`src/rtl/axil_arb_rd.sv`:
```
// rtl/axil_arb_rd.sv - two-master AXI-Lite read arbiter with slave-window decode
// Optional round-robin contention resolution when AXIL_ARB_RD_RR_EN is defined.
module axil_arb_rd #(
    parameter int                        AXI_DATA_WIDTH = 32,
    parameter int                        AXI_ADDR_WIDTH = 32,
    parameter logic [AXI_ADDR_WIDTH-1:0] SLV_BASE       = 32'h0000_0000,
    parameter logic [AXI_ADDR_WIDTH-1:0] SLV_SIZE       = 32'h0001_0000
) (
    input  logic                      aclk,
    input  logic                      aresetn,
    input  logic [AXI_ADDR_WIDTH-1:0] s_axil_araddr_0,
    input  logic                      s_axil_arvalid_0,
    output logic                      s_axil_arready_0,
    output logic [AXI_DATA_WIDTH-1:0] s_axil_rdata_0,
    output logic [1:0]                s_axil_rresp_0,
    output logic                      s_axil_rvalid_0,
    input  logic                      s_axil_rready_0,
    input  logic [AXI_ADDR_WIDTH-1:0] s_axil_araddr_1,
    input  logic                      s_axil_arvalid_1,
    output logic                      s_axil_arready_1,
    output logic [AXI_DATA_WIDTH-1:0] s_axil_rdata_1,
    output logic [1:0]                s_axil_rresp_1,
    output logic                      s_axil_rvalid_1,
    input  logic                      s_axil_rready_1,
    output logic [AXI_ADDR_WIDTH-1:0] m_axil_araddr,
    output logic                      m_axil_arvalid,
    input  logic                      m_axil_arready,
    input  logic [AXI_DATA_WIDTH-1:0] m_axil_rdata,
    input  logic [1:0]                m_axil_rresp,
    input  logic                      m_axil_rvalid,
    output logic                      m_axil_rready,
    output logic                      slv_invalid,
    output logic                      grant,
    output logic                      busy
);

    typedef enum logic [1:0] {IDLE, ADDR, DATA} state_t;

    // One extra bit keeps BASE+SIZE from wrapping at the top of the address space.
    localparam logic [AXI_ADDR_WIDTH:0] BASE_EXT  = {1'b0, SLV_BASE};
    localparam logic [AXI_ADDR_WIDTH:0] LIMIT_EXT = {1'b0, SLV_BASE} + {1'b0, SLV_SIZE};

    state_t state_q, state_d;
    logic   grant_q, grant_d;
    logic   last_grant_q, last_grant_d;
    logic   slv_invalid_q, slv_invalid_d;
    logic   busy_q, busy_d;

    logic                      req_any;
    logic                      winner;
    logic [AXI_ADDR_WIDTH-1:0] win_addr;
    logic [AXI_ADDR_WIDTH-1:0] sel_araddr;
    logic                      sel_arvalid;
    logic                      sel_rready;
    logic                      in_addr;
    logic                      in_data;

    always_comb begin
        req_any = s_axil_arvalid_0 | s_axil_arvalid_1;
`ifdef AXIL_ARB_RD_RR_EN
        if (s_axil_arvalid_0 && s_axil_arvalid_1) begin
            winner = ~last_grant_q;
        end else begin
            winner = ~s_axil_arvalid_0;
        end
`else
        winner = ~s_axil_arvalid_0;
`endif
        win_addr    = winner ? s_axil_araddr_1 : s_axil_araddr_0;
        sel_araddr  = grant_q ? s_axil_araddr_1 : s_axil_araddr_0;
        sel_arvalid = grant_q ? s_axil_arvalid_1 : s_axil_arvalid_0;
        sel_rready  = grant_q ? s_axil_rready_1 : s_axil_rready_0;
    end

    always_comb begin
        state_d       = state_q;
        grant_d       = grant_q;
        last_grant_d  = last_grant_q;
        slv_invalid_d = slv_invalid_q;
        busy_d        = busy_q;
        case (state_q)
            IDLE: begin
                if (req_any) begin
                    state_d       = ADDR;
                    grant_d       = winner;
                    last_grant_d  = winner;
                    busy_d        = 1'b1;
                    slv_invalid_d = !(({1'b0, win_addr} >= BASE_EXT) &&
                                      ({1'b0, win_addr} <  LIMIT_EXT));
                end
            end
            ADDR: begin
                if (sel_arvalid && m_axil_arready) begin
                    state_d = DATA;
                end
            end
            DATA: begin
                if (m_axil_rvalid && sel_rready) begin
                    state_d = IDLE;
                    busy_d  = 1'b0;
                end
            end
            default: begin
                state_d = IDLE;
                busy_d  = 1'b0;
            end
        endcase
    end

    always_ff @(posedge aclk or negedge aresetn) begin
        if (!aresetn) begin
            state_q       <= IDLE;
            grant_q       <= 1'b0;
            last_grant_q  <= 1'b1;
            slv_invalid_q <= 1'b0;
            busy_q        <= 1'b0;
        end else begin
            state_q       <= state_d;
            grant_q       <= grant_d;
            last_grant_q  <= last_grant_d;
            slv_invalid_q <= slv_invalid_d;
            busy_q        <= busy_d;
        end
    end

    // Routing is gated by the registered phase so nothing leaks outside ADDR/DATA.
    always_comb begin
        in_addr = (state_q == ADDR);
        in_data = (state_q == DATA);

        m_axil_araddr  = in_addr ? sel_araddr : '0;
        m_axil_arvalid = in_addr & sel_arvalid;
        m_axil_rready  = in_data & sel_rready;

        s_axil_arready_0 = in_addr & ~grant_q & m_axil_arready;
        s_axil_arready_1 = in_addr &  grant_q & m_axil_arready;
        s_axil_rvalid_0  = in_data & ~grant_q & m_axil_rvalid;
        s_axil_rvalid_1  = in_data &  grant_q & m_axil_rvalid;
        s_axil_rdata_0   = (in_data & ~grant_q) ? m_axil_rdata : '0;
        s_axil_rdata_1   = (in_data &  grant_q) ? m_axil_rdata : '0;
        s_axil_rresp_0   = (in_data & ~grant_q) ? m_axil_rresp : 2'b00;
        s_axil_rresp_1   = (in_data &  grant_q) ? m_axil_rresp : 2'b00;
    end

    assign grant       = grant_q;
    assign slv_invalid = slv_invalid_q;
    assign busy        = busy_q;

endmodule
```
`config.mk`:
```
export PLATFORM = ihp-sg13g2
export DESIGN_NAME = axil_arb_rd
export DESIGN_NICKNAME = d
export VERILOG_FILES = /design/src/rtl/axil_arb_rd.sv
export SDC_FILE = /design/constraint.sdc
export NUM_CORES = 1
export LEC_CHECK = 0
export ABC_AREA = 1
export BUFFER_PORTS_ARGS = -buffer_cell sg13g2_buf_1
export CAP_MARGIN = 30
export CELL_PAD_IN_SITES_DETAIL_PLACEMENT = 1
export CELL_PAD_IN_SITES_GLOBAL_PLACEMENT = 2
export CORE_UTILIZATION = 13
export CTS_CLUSTER_DIAMETER = 100
export DETAILED_ROUTE_END_ITERATION = 8
export PLACE_DENSITY_LB_ADDON = 0.1
export REMOVE_ABC_BUFFERS = 1
export SLEW_MARGIN = 0
export SYNTH_ARGS = -nofsm -noshare
export SYNTH_HDL_FRONTEND = slang
export SYNTH_SLANG_ARGS = --single-unit
```
`constraint.sdc`:
```
create_clock -name aclk -period 1.2 [get_ports aclk]
set_input_delay 0.24 -clock aclk [delete_from_list [all_inputs] [get_ports aclk]]
set_output_delay 0.24 -clock aclk [all_outputs]
set_load 0.02 [all_outputs]
```
==> reports/metrics.yaml, run 1 <==
status: "finished with violations"
violations: "negative setup slack"
period_needed_ps: 1280
min_to: "grant"
io_pins: 215
cellPowerDensity_nw_per_um2: 688
n_tap_cell: 0
syn_area_um2: 2380
r2r_cells: 14
ys_ff_latch: 5
crit_path_max_incr_delay_ps: 200
critPathBufInv: 5
drive_gt1_share_pct: 40.8
clock_skew_ps: 1.70
drv_fanout: 0
grt_pass1_wl_um: 19800
cp-start-kind: "flop"
ys_types: 18
ant_nets: 0
grt_antenna_before_repair: 0
holdPathStages: 2
final_cell_area_um2: 5470
power_mw: 3.77
criticalPathCategory: "flop to output port"
diodes: 0
start_util_pct: 13.4
dieWidth_um: 170
core-area_um2: 17800
fillers: 1475
rr_endpoint: "state_q[1]"
reg2reg_slack_ps: -30
dp_hpwl_um: 12100
drv_cap: 0
final.setup.tns_ps: -3260
slew_headroom_pct: 87.4
fin_ws_ps: -82.1
p_leak_nw: 758
whs_ps: 292
fmax_ghz: 0.780
layout.nets: 654
numCtsBuffers: 3
area_growth_pct: 130
post_dp_cell_area_um2: 4050
die_area_um2: 29000
clock_path_buffers: 2
tritoncts: "done"
worst_slew_pin_slew_ps: 316
drc_errors: 0
crit_chain: "inv_2, nor2_2, buf_1, nand2_1, buf_8, buf_4, o21ai_1, buf_2"
die_height_um: 170
gp_congestion: 0.520
cp.required_ps: 960
wl_um: 14300
hp-start: "s_axil_arvalid_0"
min_path_type: "input pin to flop"
track_usage_pct: 6.09
dr.pass1.iters: 4
num_rows: 35
clk_pin_slew_ps: 30
rsz0062_at_grt: "yes"
htreeDepth: 1
wl_per_cell_um: 26.1
clock-root-buffer: "buf_4"
port_buffers: 214
fin_crit_sh_pct: 107
slowest_stage: "dfrbpq_2"
first_iter_violations: 64
num_vias: 2438
vdd_ir_drop_max_v: 0.00689
yosysWarnings: 1
clock-sinks: 5
grt_max_degree: 9
syn-instance-count: 287
critPathCaptureType: "output port"
grt_pass1_vias: 2545
grt-ovfl-total: 0
insertion_delay_ps: 160
ys_seq_area_share_pct: 10.3
setup_violations: 89
path_delay_family: "buffers and inverters"
critPathArrivalTime_ps: 1040
avgSynthCellArea_um2: 8.31
timing.rr.start: "state_q[0]"
path_max_fanout: 7
viasPerCell: 4.46
dp_slack_ps: 33.3
slew_viol_final: 0
hold_violations: 0
[logic make-up after synthesis]
group / count (synthesis) / synth area share [%]
and+or+nand+nor: 158 / 51.8
buffers and inverters: 88 / 24.3
AOI/OAI and AO/OA: 36 / 13.7
DFF: 5 / 10.3
[worst max path at each step]
stage / startpoint / to / slack [ps] / cells after the start
final: state_q[0] / m_axil_araddr[2] / -80 / 8
after global routing: state_q[0] / m_axil_araddr[26] / -180 / 10
after detailed placement: state_q[1] / s_axil_rdata_1[7] / 30 / 6
after global placement: grant / s_axil_rdata_0[1] / 10 / 6
after CTS: state_q[0] / m_axil_araddr[2] / -40 / 9
after floorplan: grant / m_axil_araddr[0] / -260 / 2
[area by class of cell]
cell class	instances	area, um^2	area share (%)
inverters	75	412	7.52
flip-flops and latches	5	250	4.57
clock buffers	3	43.5	0.795
repair buffers	269	2970	54.2
clock inverters	1	5.44	0.0994
multi-input cells	194	1790	32.8
[Yosys cell counts]
cell      count  share of area, %
nor3_1        2              0.76
buf_8         3               3.0
nor2b_1       1              0.38
nor2b_2       1              0.53
nor2_2        2              0.91
dfrbpq_1      5                10
inv_1        73                17
buf_4         1              0.61
o21ai_1      36                14
buf_2         9               3.4
nor2_1       91                28
nand4_1       1              0.46
nand2_1      39                12
inv_2         2              0.61
and2_1        1              0.38
nand3b_1      1              0.53
nand2_2      13               5.9
nand3_1       6               2.3
[timing repair]
item | CTS | global route
setup endpoints to repair | 89 | 105
setup buffers | 23 | 12
hold buffers | 0 | 0
gates resized for setup | 152 | 85
pin swaps | 2 | 7
[power by group]
| part | switching (mW) | total, mW | internal, mW |
|---|---|---|---|
| Combinational | 1.71 | 3.22 | 1.52 |
| Clock | 0.0478 | 0.142 | 0.0935 |
| Sequential | 0.0536 | 0.403 | 0.350 |
| Total | 1.81 | 3.77 | 1.96 |
[metal layers]
| layer | GRT usage [%] | share of wire [%] | vias to the layer above | wire (um) |
|---|---|---|---|---|
| Metal1 | - | - | 1350 | - |
| Metal2 | 16.6 | 62 | 1078 | 8900 |
| Metal3 | 8.70 | 37 | 10 | 5320 |
| Metal4 | 0 | 0.45 | 0 | 65 |
| Metal5 | 0 | 0 | - | 0 |
[cells in the final DEF (no fill, tap or decap)]
cell / count
o21ai_1: 36
inv_2: 2
nand3_1: 6
nand4_1: 1
dfrbpq_1: 2
nor3_1: 2
nor2b_1: 1
buf_16: 6
and2_2: 1
nor2b_2: 1
inv_1: 74
buf_4: 9
buf_8: 36
nand2_2: 31
nor2_1: 45
nand2_1: 21
nand3b_1: 1
buf_1: 135
nor2_2: 48
dfrbpq_2: 3
buf_2: 86
[per-stage QoR]
stage	instances	utilization (%)
3_3_place_gp	511	22.7
5_1_grt	547	30.7
2_1_floorplan	274	-
3_5_place_dp	511	22.7
6_report	547	30.7
4_1_cts	538	27.8
[state kept, by name, summed over array words and instances (netlist names)]
name,flops
busy,1
grant,1
slv_invalid,1
state_q,2
(Power assumes the default switching activity.)
==> inputs of run 2 (changes only) <==
Settings changed: CTS_BUF_LIST from default to sg13g2_buf_16, SETUP_SLACK_MARGIN from default to 0.5, SKIP_LAST_GASP from default to 1.
==> reports/metrics.yaml, run 2 (synthesis gave the netlist of run 1 again) <==
rsz0062_at_grt: "yes"
clock_path_buffers: 2  # unchanged
fin_ws_ps: -27.3  # +54.8 ps
cp-startpoint: "state_q[1]"
grt_pass1_vias: 2640  # +3.7%
die_height_um: 170  # unchanged
final_common_cell: "buf_1"
area_growth_pct: 158
drive_gt1_share_pct: 45.9  # +5.2 points
io_pins: 215  # unchanged
viasPerCell: 4.44  # -0.34%
timing.rr.start: "state_q[0]"
clock-sinks: 5  # unchanged
hold_violations: 0  # unchanged
port_buffers: 214  # unchanged
wl_um: 14700  # +2.7%
p_leak_nw: 731  # -3.6%
drv_cap: 0  # unchanged
clk_pin_slew_ps: 20  # about the same
criticalPathCategory: "flop to output port"
crit_top_cell: "buf_8"
critPathArrivalTime_ps: 990  # -50 ps
worst_slew_pin_slew_ps: 143  # -173 ps
final.setup.tns_ps: -94.3  # +3170 ps
power_mw: 4.58  # +22%
numCtsBuffers: 3  # unchanged
largest_reg_flops: 2  # unchanged
core-area_um2: 17800  # unchanged
slew_headroom_pct: 94.3  # +6.9 points
wl_per_cell_um: 25.9  # -0.76%
fin_crit_sh_pct: 102  # -4.6 points
tritoncts: "done"
track_usage_pct: 6.25  # +0.15 points
critPathBufInv: 3  # -2
fmax_ghz: 0.815  # +4.5%
period_needed_ps: 1230  # -54.8 ps
layout_common_cells: "buf_1, buf_2, inv_1, nor2_2, buf_8"
cp-start-kind: "flop"
start_util_pct: 13.4  # unchanged
drc_errors: 0  # unchanged
setup_violations: 11  # -88%
path_delay_family: "simple AND/OR/NAND/NOR gates"
cts_hold_buf: 0  # unchanged
insertion_delay_ps: 120  # -40 ps
die_area_um2: 29000  # unchanged
clock-root-buffer: "buf_16"
ant_nets: 0  # unchanged
n_tap_cell: 0  # unchanged
slew_viol_final: 0  # unchanged
num_vias: 2514  # +3.1%
drv_fanout: 0  # unchanged
diodes: 0  # unchanged
grt_max_degree: 9  # unchanged
crit_chain: "nor2b_2, nand2_2, buf_8, buf_8, nor2_1, buf_2"
grt_antenna_before_repair: 0  # unchanged
top_register: "state_q"
whs_ps: 290  # -1.77 ps
cellPowerDensity_nw_per_um2: 745  # +8.2%
cp.required_ps: 960  # about the same
first_iter_violations: 77  # +20%
num_rows: 35  # unchanged
slowest_stage: "dfrbpq_2"
dr.pass1.iters: 4  # unchanged
clock_skew_ps: 0.237  # -1.46 ps
gp_congestion: 0.520  # unchanged
critPathCaptureType: "output port"
path_max_fanout: 7  # unchanged
crit_path_max_incr_delay_ps: 200  # about the same
grt-ovfl-total: 0  # unchanged
htreeDepth: 1  # unchanged
fillers: 1436  # -2.6%
vdd_ir_drop_max_v: 0.0117  # +69%
violations: "negative setup slack"
grt_pass1_wl_um: 20400  # +2.8%
dieWidth_um: 170  # unchanged
hp-start: "busy"
dp_hpwl_um: 12100  # unchanged
dp_slack_ps: 33.3  # unchanged
min_path_type: "flop to flop"
status: "finished with violations"
layout.nets: 673  # +2.9%
reg2reg_slack_ps: 10  # +40 ps
run 2: changes by cell type in the layout (fill, tap and decap cells not counted), sizes merged:
cell  change
buf      +19
run 2: layout make-up:
| class | count | area [um^2] | share of cell area (%) |
|---|---|---|---|
| clock inverters | 1 | 5.44 | 0.0885 |
| flip-flops and latches | 5 | 250 | 4.07 |
| clock buffers | 3 | 136 | 2.21 |
| multi-input cells | 194 | 1880 | 30.5 |
| inverters | 75 | 426 | 6.93 |
| repair buffers | 288 | 3460 | 56.2 |
run 2: final timing paths:
kind,to,depth (start not counted)
setup / recovery,s_axil_rdata_1[3],6
hold / removal,busy,2
setup reg to reg,state_q[1],14
hold reg to reg,busy,2
max in group asynchronous,state_q[1],1
min in group asynchronous,grant,1
run 2: tightest hold or removal path, delay by kind of cell, from the launching register on:
family	cells	cell delay [ps]
flops	1	170
simple gates	2	80
run 2: per-layer routing:
layer / vias to the layer above / GRT usage, % / wire length, um
Metal5: - / 0 / 0
Metal2: 1117 / 16.9 / 9110
Metal3: 8 / 8.99 / 5450
Metal4: 0 / 0 / 113
Metal1: 1389 / - / -
run 2: stage by stage:
step | instance area [um^2] | cells | util, %
2_1_floorplan | 2220 | 274 | -
3_3_place_gp | 4050 | 511 | 22.7
3_5_place_dp | 4050 | 511 | 22.7
4_1_cts | 5440 | 547 | 30.5
5_1_grt | 6150 | 566 | 34.5
6_report | 6150 | 566 | 34.5
run 2: repair_timing:
item                                   CTS  global route
setup buffers                           32            19
setup endpoints to repair              112           113
endpoints found under the hold margin    0             0
gates resized for setup                228            68
pin swaps                                6            15
run 2: report_power, final:
group,switching (mW),internal (mW)
Clock,0.0768,0.365
Combinational,1.81,1.92
Sequential,0.0520,0.351
==> inputs of run 3 (changes only) <==
==> constraint.sdc (replaced) <==
create_clock -name aclk -period 1.2 [get_ports aclk]
set_input_delay 0.12 -clock aclk [delete_from_list [all_inputs] [get_ports aclk]]
set_output_delay 0.12 -clock aclk [all_outputs]
set_load 0.02 [all_outputs]
==> reports/metrics.yaml, run 3 (synthesis gave the netlist of run 1 again) <==
fillers: 1437  # +0.070%
drc_errors: 0  # unchanged
track_usage_pct: 6.20  # -0.045 points
layout_common_cells: "buf_1, buf_2, inv_1, nor2_1, o21ai_1"
io_pins: 215  # unchanged
diodes: 0  # unchanged
num_vias: 2443  # -2.8%
final.setup.tns_ps: 0  # +94.3 ps
tritoncts: "done"
layout.nets: 655  # -2.7%
clock-sinks: 5  # unchanged
dieWidth_um: 170  # unchanged
ant_nets: 0  # unchanged
viasPerCell: 4.46  # +0.37%
cp.required_ps: 1080  # +120 ps
clock_path_buffers: 2  # unchanged
period_needed_ps: 1080  # -144 ps
dr.pass1.iters: 4  # unchanged
drv_cap: 0  # unchanged
first_iter_violations: 81  # +5.2%
clock-root-buffer: "buf_16"
r2r_cells: 11  # -3
die_height_um: 170  # unchanged
grt-ovfl-total: 0  # unchanged
start_util_pct: 13.4  # unchanged
criticalPathCategory: "flop to output port"
min_path_type: "input pin to flop"
wl_per_cell_um: 25.8  # -0.57%
largest_reg_flops: 2  # unchanged
cellPowerDensity_nw_per_um2: 767  # +3.0%
port_buffers: 214  # unchanged
grt_pass1_vias: 2694  # +2.0%
gp_congestion: 0.521  # +0.25%
num_rows: 35  # unchanged
grt_antenna_before_repair: 0  # unchanged
critPathBufInv: 5  # +2
clock_skew_ps: 0.428  # +0.191 ps
critPathCaptureType: "output port"
n_tap_cell: 0  # unchanged
crit_top_cell: "buf_8"
area_growth_pct: 133
crit_chain: "buf_2, nor2b_2, nand2_2, buf_8, buf_8, buf_1, nor2_2, buf_8"
htreeDepth: 1  # unchanged
grt_max_degree: 9  # unchanged
top_register: "state_q"
status: "finished clean"
slowest_stage: "dfrbpq_2"
die_area_um2: 29000  # unchanged
worst_slew_pin_slew_ps: 147  # +4.20 ps
cp-start-kind: "flop"
wl_um: 14100  # -3.7%
numCtsBuffers: 3  # unchanged
p_leak_nw: 764  # +4.6%
grt_pass1_wl_um: 20200  # -0.92%
fin_crit_sh_pct: 90.3  # -12 points
final_util_pct: 31.1  # -3.4 points
crit_path_max_incr_delay_ps: 190  # about the same
path_delay_family: "buffers and inverters"
multi_input_area_um2: 1750  # -6.6%
holdPathStages: 2  # unchanged
drive_gt1_share_pct: 39.8  # -6.2 points
insertion_delay_ps: 120  # about the same
cts_hold_buf: 0  # unchanged
path_max_fanout: 7  # unchanged
hold_violations: 0  # unchanged
setup_violations: 0  # -11
path_depth: 8  # +2
drv_fanout: 0  # unchanged
final_common_cell: "buf_1"
regArea_um2: 250  # unchanged
core-area_um2: 17800  # unchanged
power_mw: 4.26  # -7.1%
dp_hpwl_um: 12300  # +2.0%
slew_headroom_pct: 94.1  # -0.17 points
fmax_ghz: 0.923  # +13%
slew_viol_final: 0  # unchanged
critPathArrivalTime_ps: 960  # -30 ps
vdd_ir_drop_max_v: 0.00858  # -26%
clk_pin_slew_ps: 20  # about the same
rsz0062_at_grt: "yes"
run 3: changes by cell type in the layout (fill, tap and decap cells not counted), sizes merged:
cell  change
buf      -18
run 3: worst register-to-register path: stages (launching register included):
cell and delay, ps:
dfrbpq_2 190, buf_2 80, nor2b_2 90, buf_1 90, buf_1 60, buf_1 60
buf_1 60, buf_1 70, nand2_2 60, nand3_1 60, nand2_1 60, nand2_1 30
run 3: metrics by stage:
| stage | setup slack [ps] | instance area [um^2] | std cells | hold WS [ps] |
|---|---|---|---|---|
| after floorplan | -142 | 2220 | 274 | 202 |
| after global placement | 132 | 3980 | 511 | 280 |
| after detailed placement | 104 | 3980 | 511 | 287 |
| after CTS | 112 | 4930 | 543 | 211 |
| after global routing | 25.4 | 5550 | 548 | 255 |
| final | 117 | 5550 | 548 | 221 |
run 3: what timing repair did:
action / 4_1_cts / 5_1_grt
pin swaps: 10 / 14
endpoints found under the setup margin: 112 / 112
gates resized for setup: 175 / 67
setup buffers: 28 / 5
gates cloned: 0 / 0
run 3: power by group:
part | internal (mW) | total (mW) | switching, mW
combinational | 1.68 | 3.41 | 1.73
sequential | 0.351 | 0.403 | 0.0527
clock | 0.365 | 0.442 | 0.0764
total | 2.40 | 4.26 | 1.86
run 3: final timing paths:
kind / start / end / slack (ps)
setup / recovery: state_q[0] / s_axil_rdata_0[23] / 120
hold / removal: s_axil_arvalid_0 / grant / 220
setup reg to reg: state_q[0] / busy / 170
hold reg to reg: busy / busy / 290
max in group asynchronous: aresetn / state_q[0] / 910
min in group asynchronous: aresetn / grant / 270
run 3: area by class of cell:
class	instances	area share, %
multi-input cells	194	31.6
inverters	75	7.49
flip-flops and latches	5	4.51
clock buffers	3	2.45
clock inverters	1	0.0981
repair buffers	270	53.8
run 3: metal layers:
layer | wire (um) | vias to the layer above | global-route usage, %
Metal1 | - | 1353 | -
Metal2 | 8540 | 1080 | 16.7
Metal3 | 5500 | 10 | 8.97
Metal4 | 94 | 0 | 0
Metal5 | 0 | - | 0
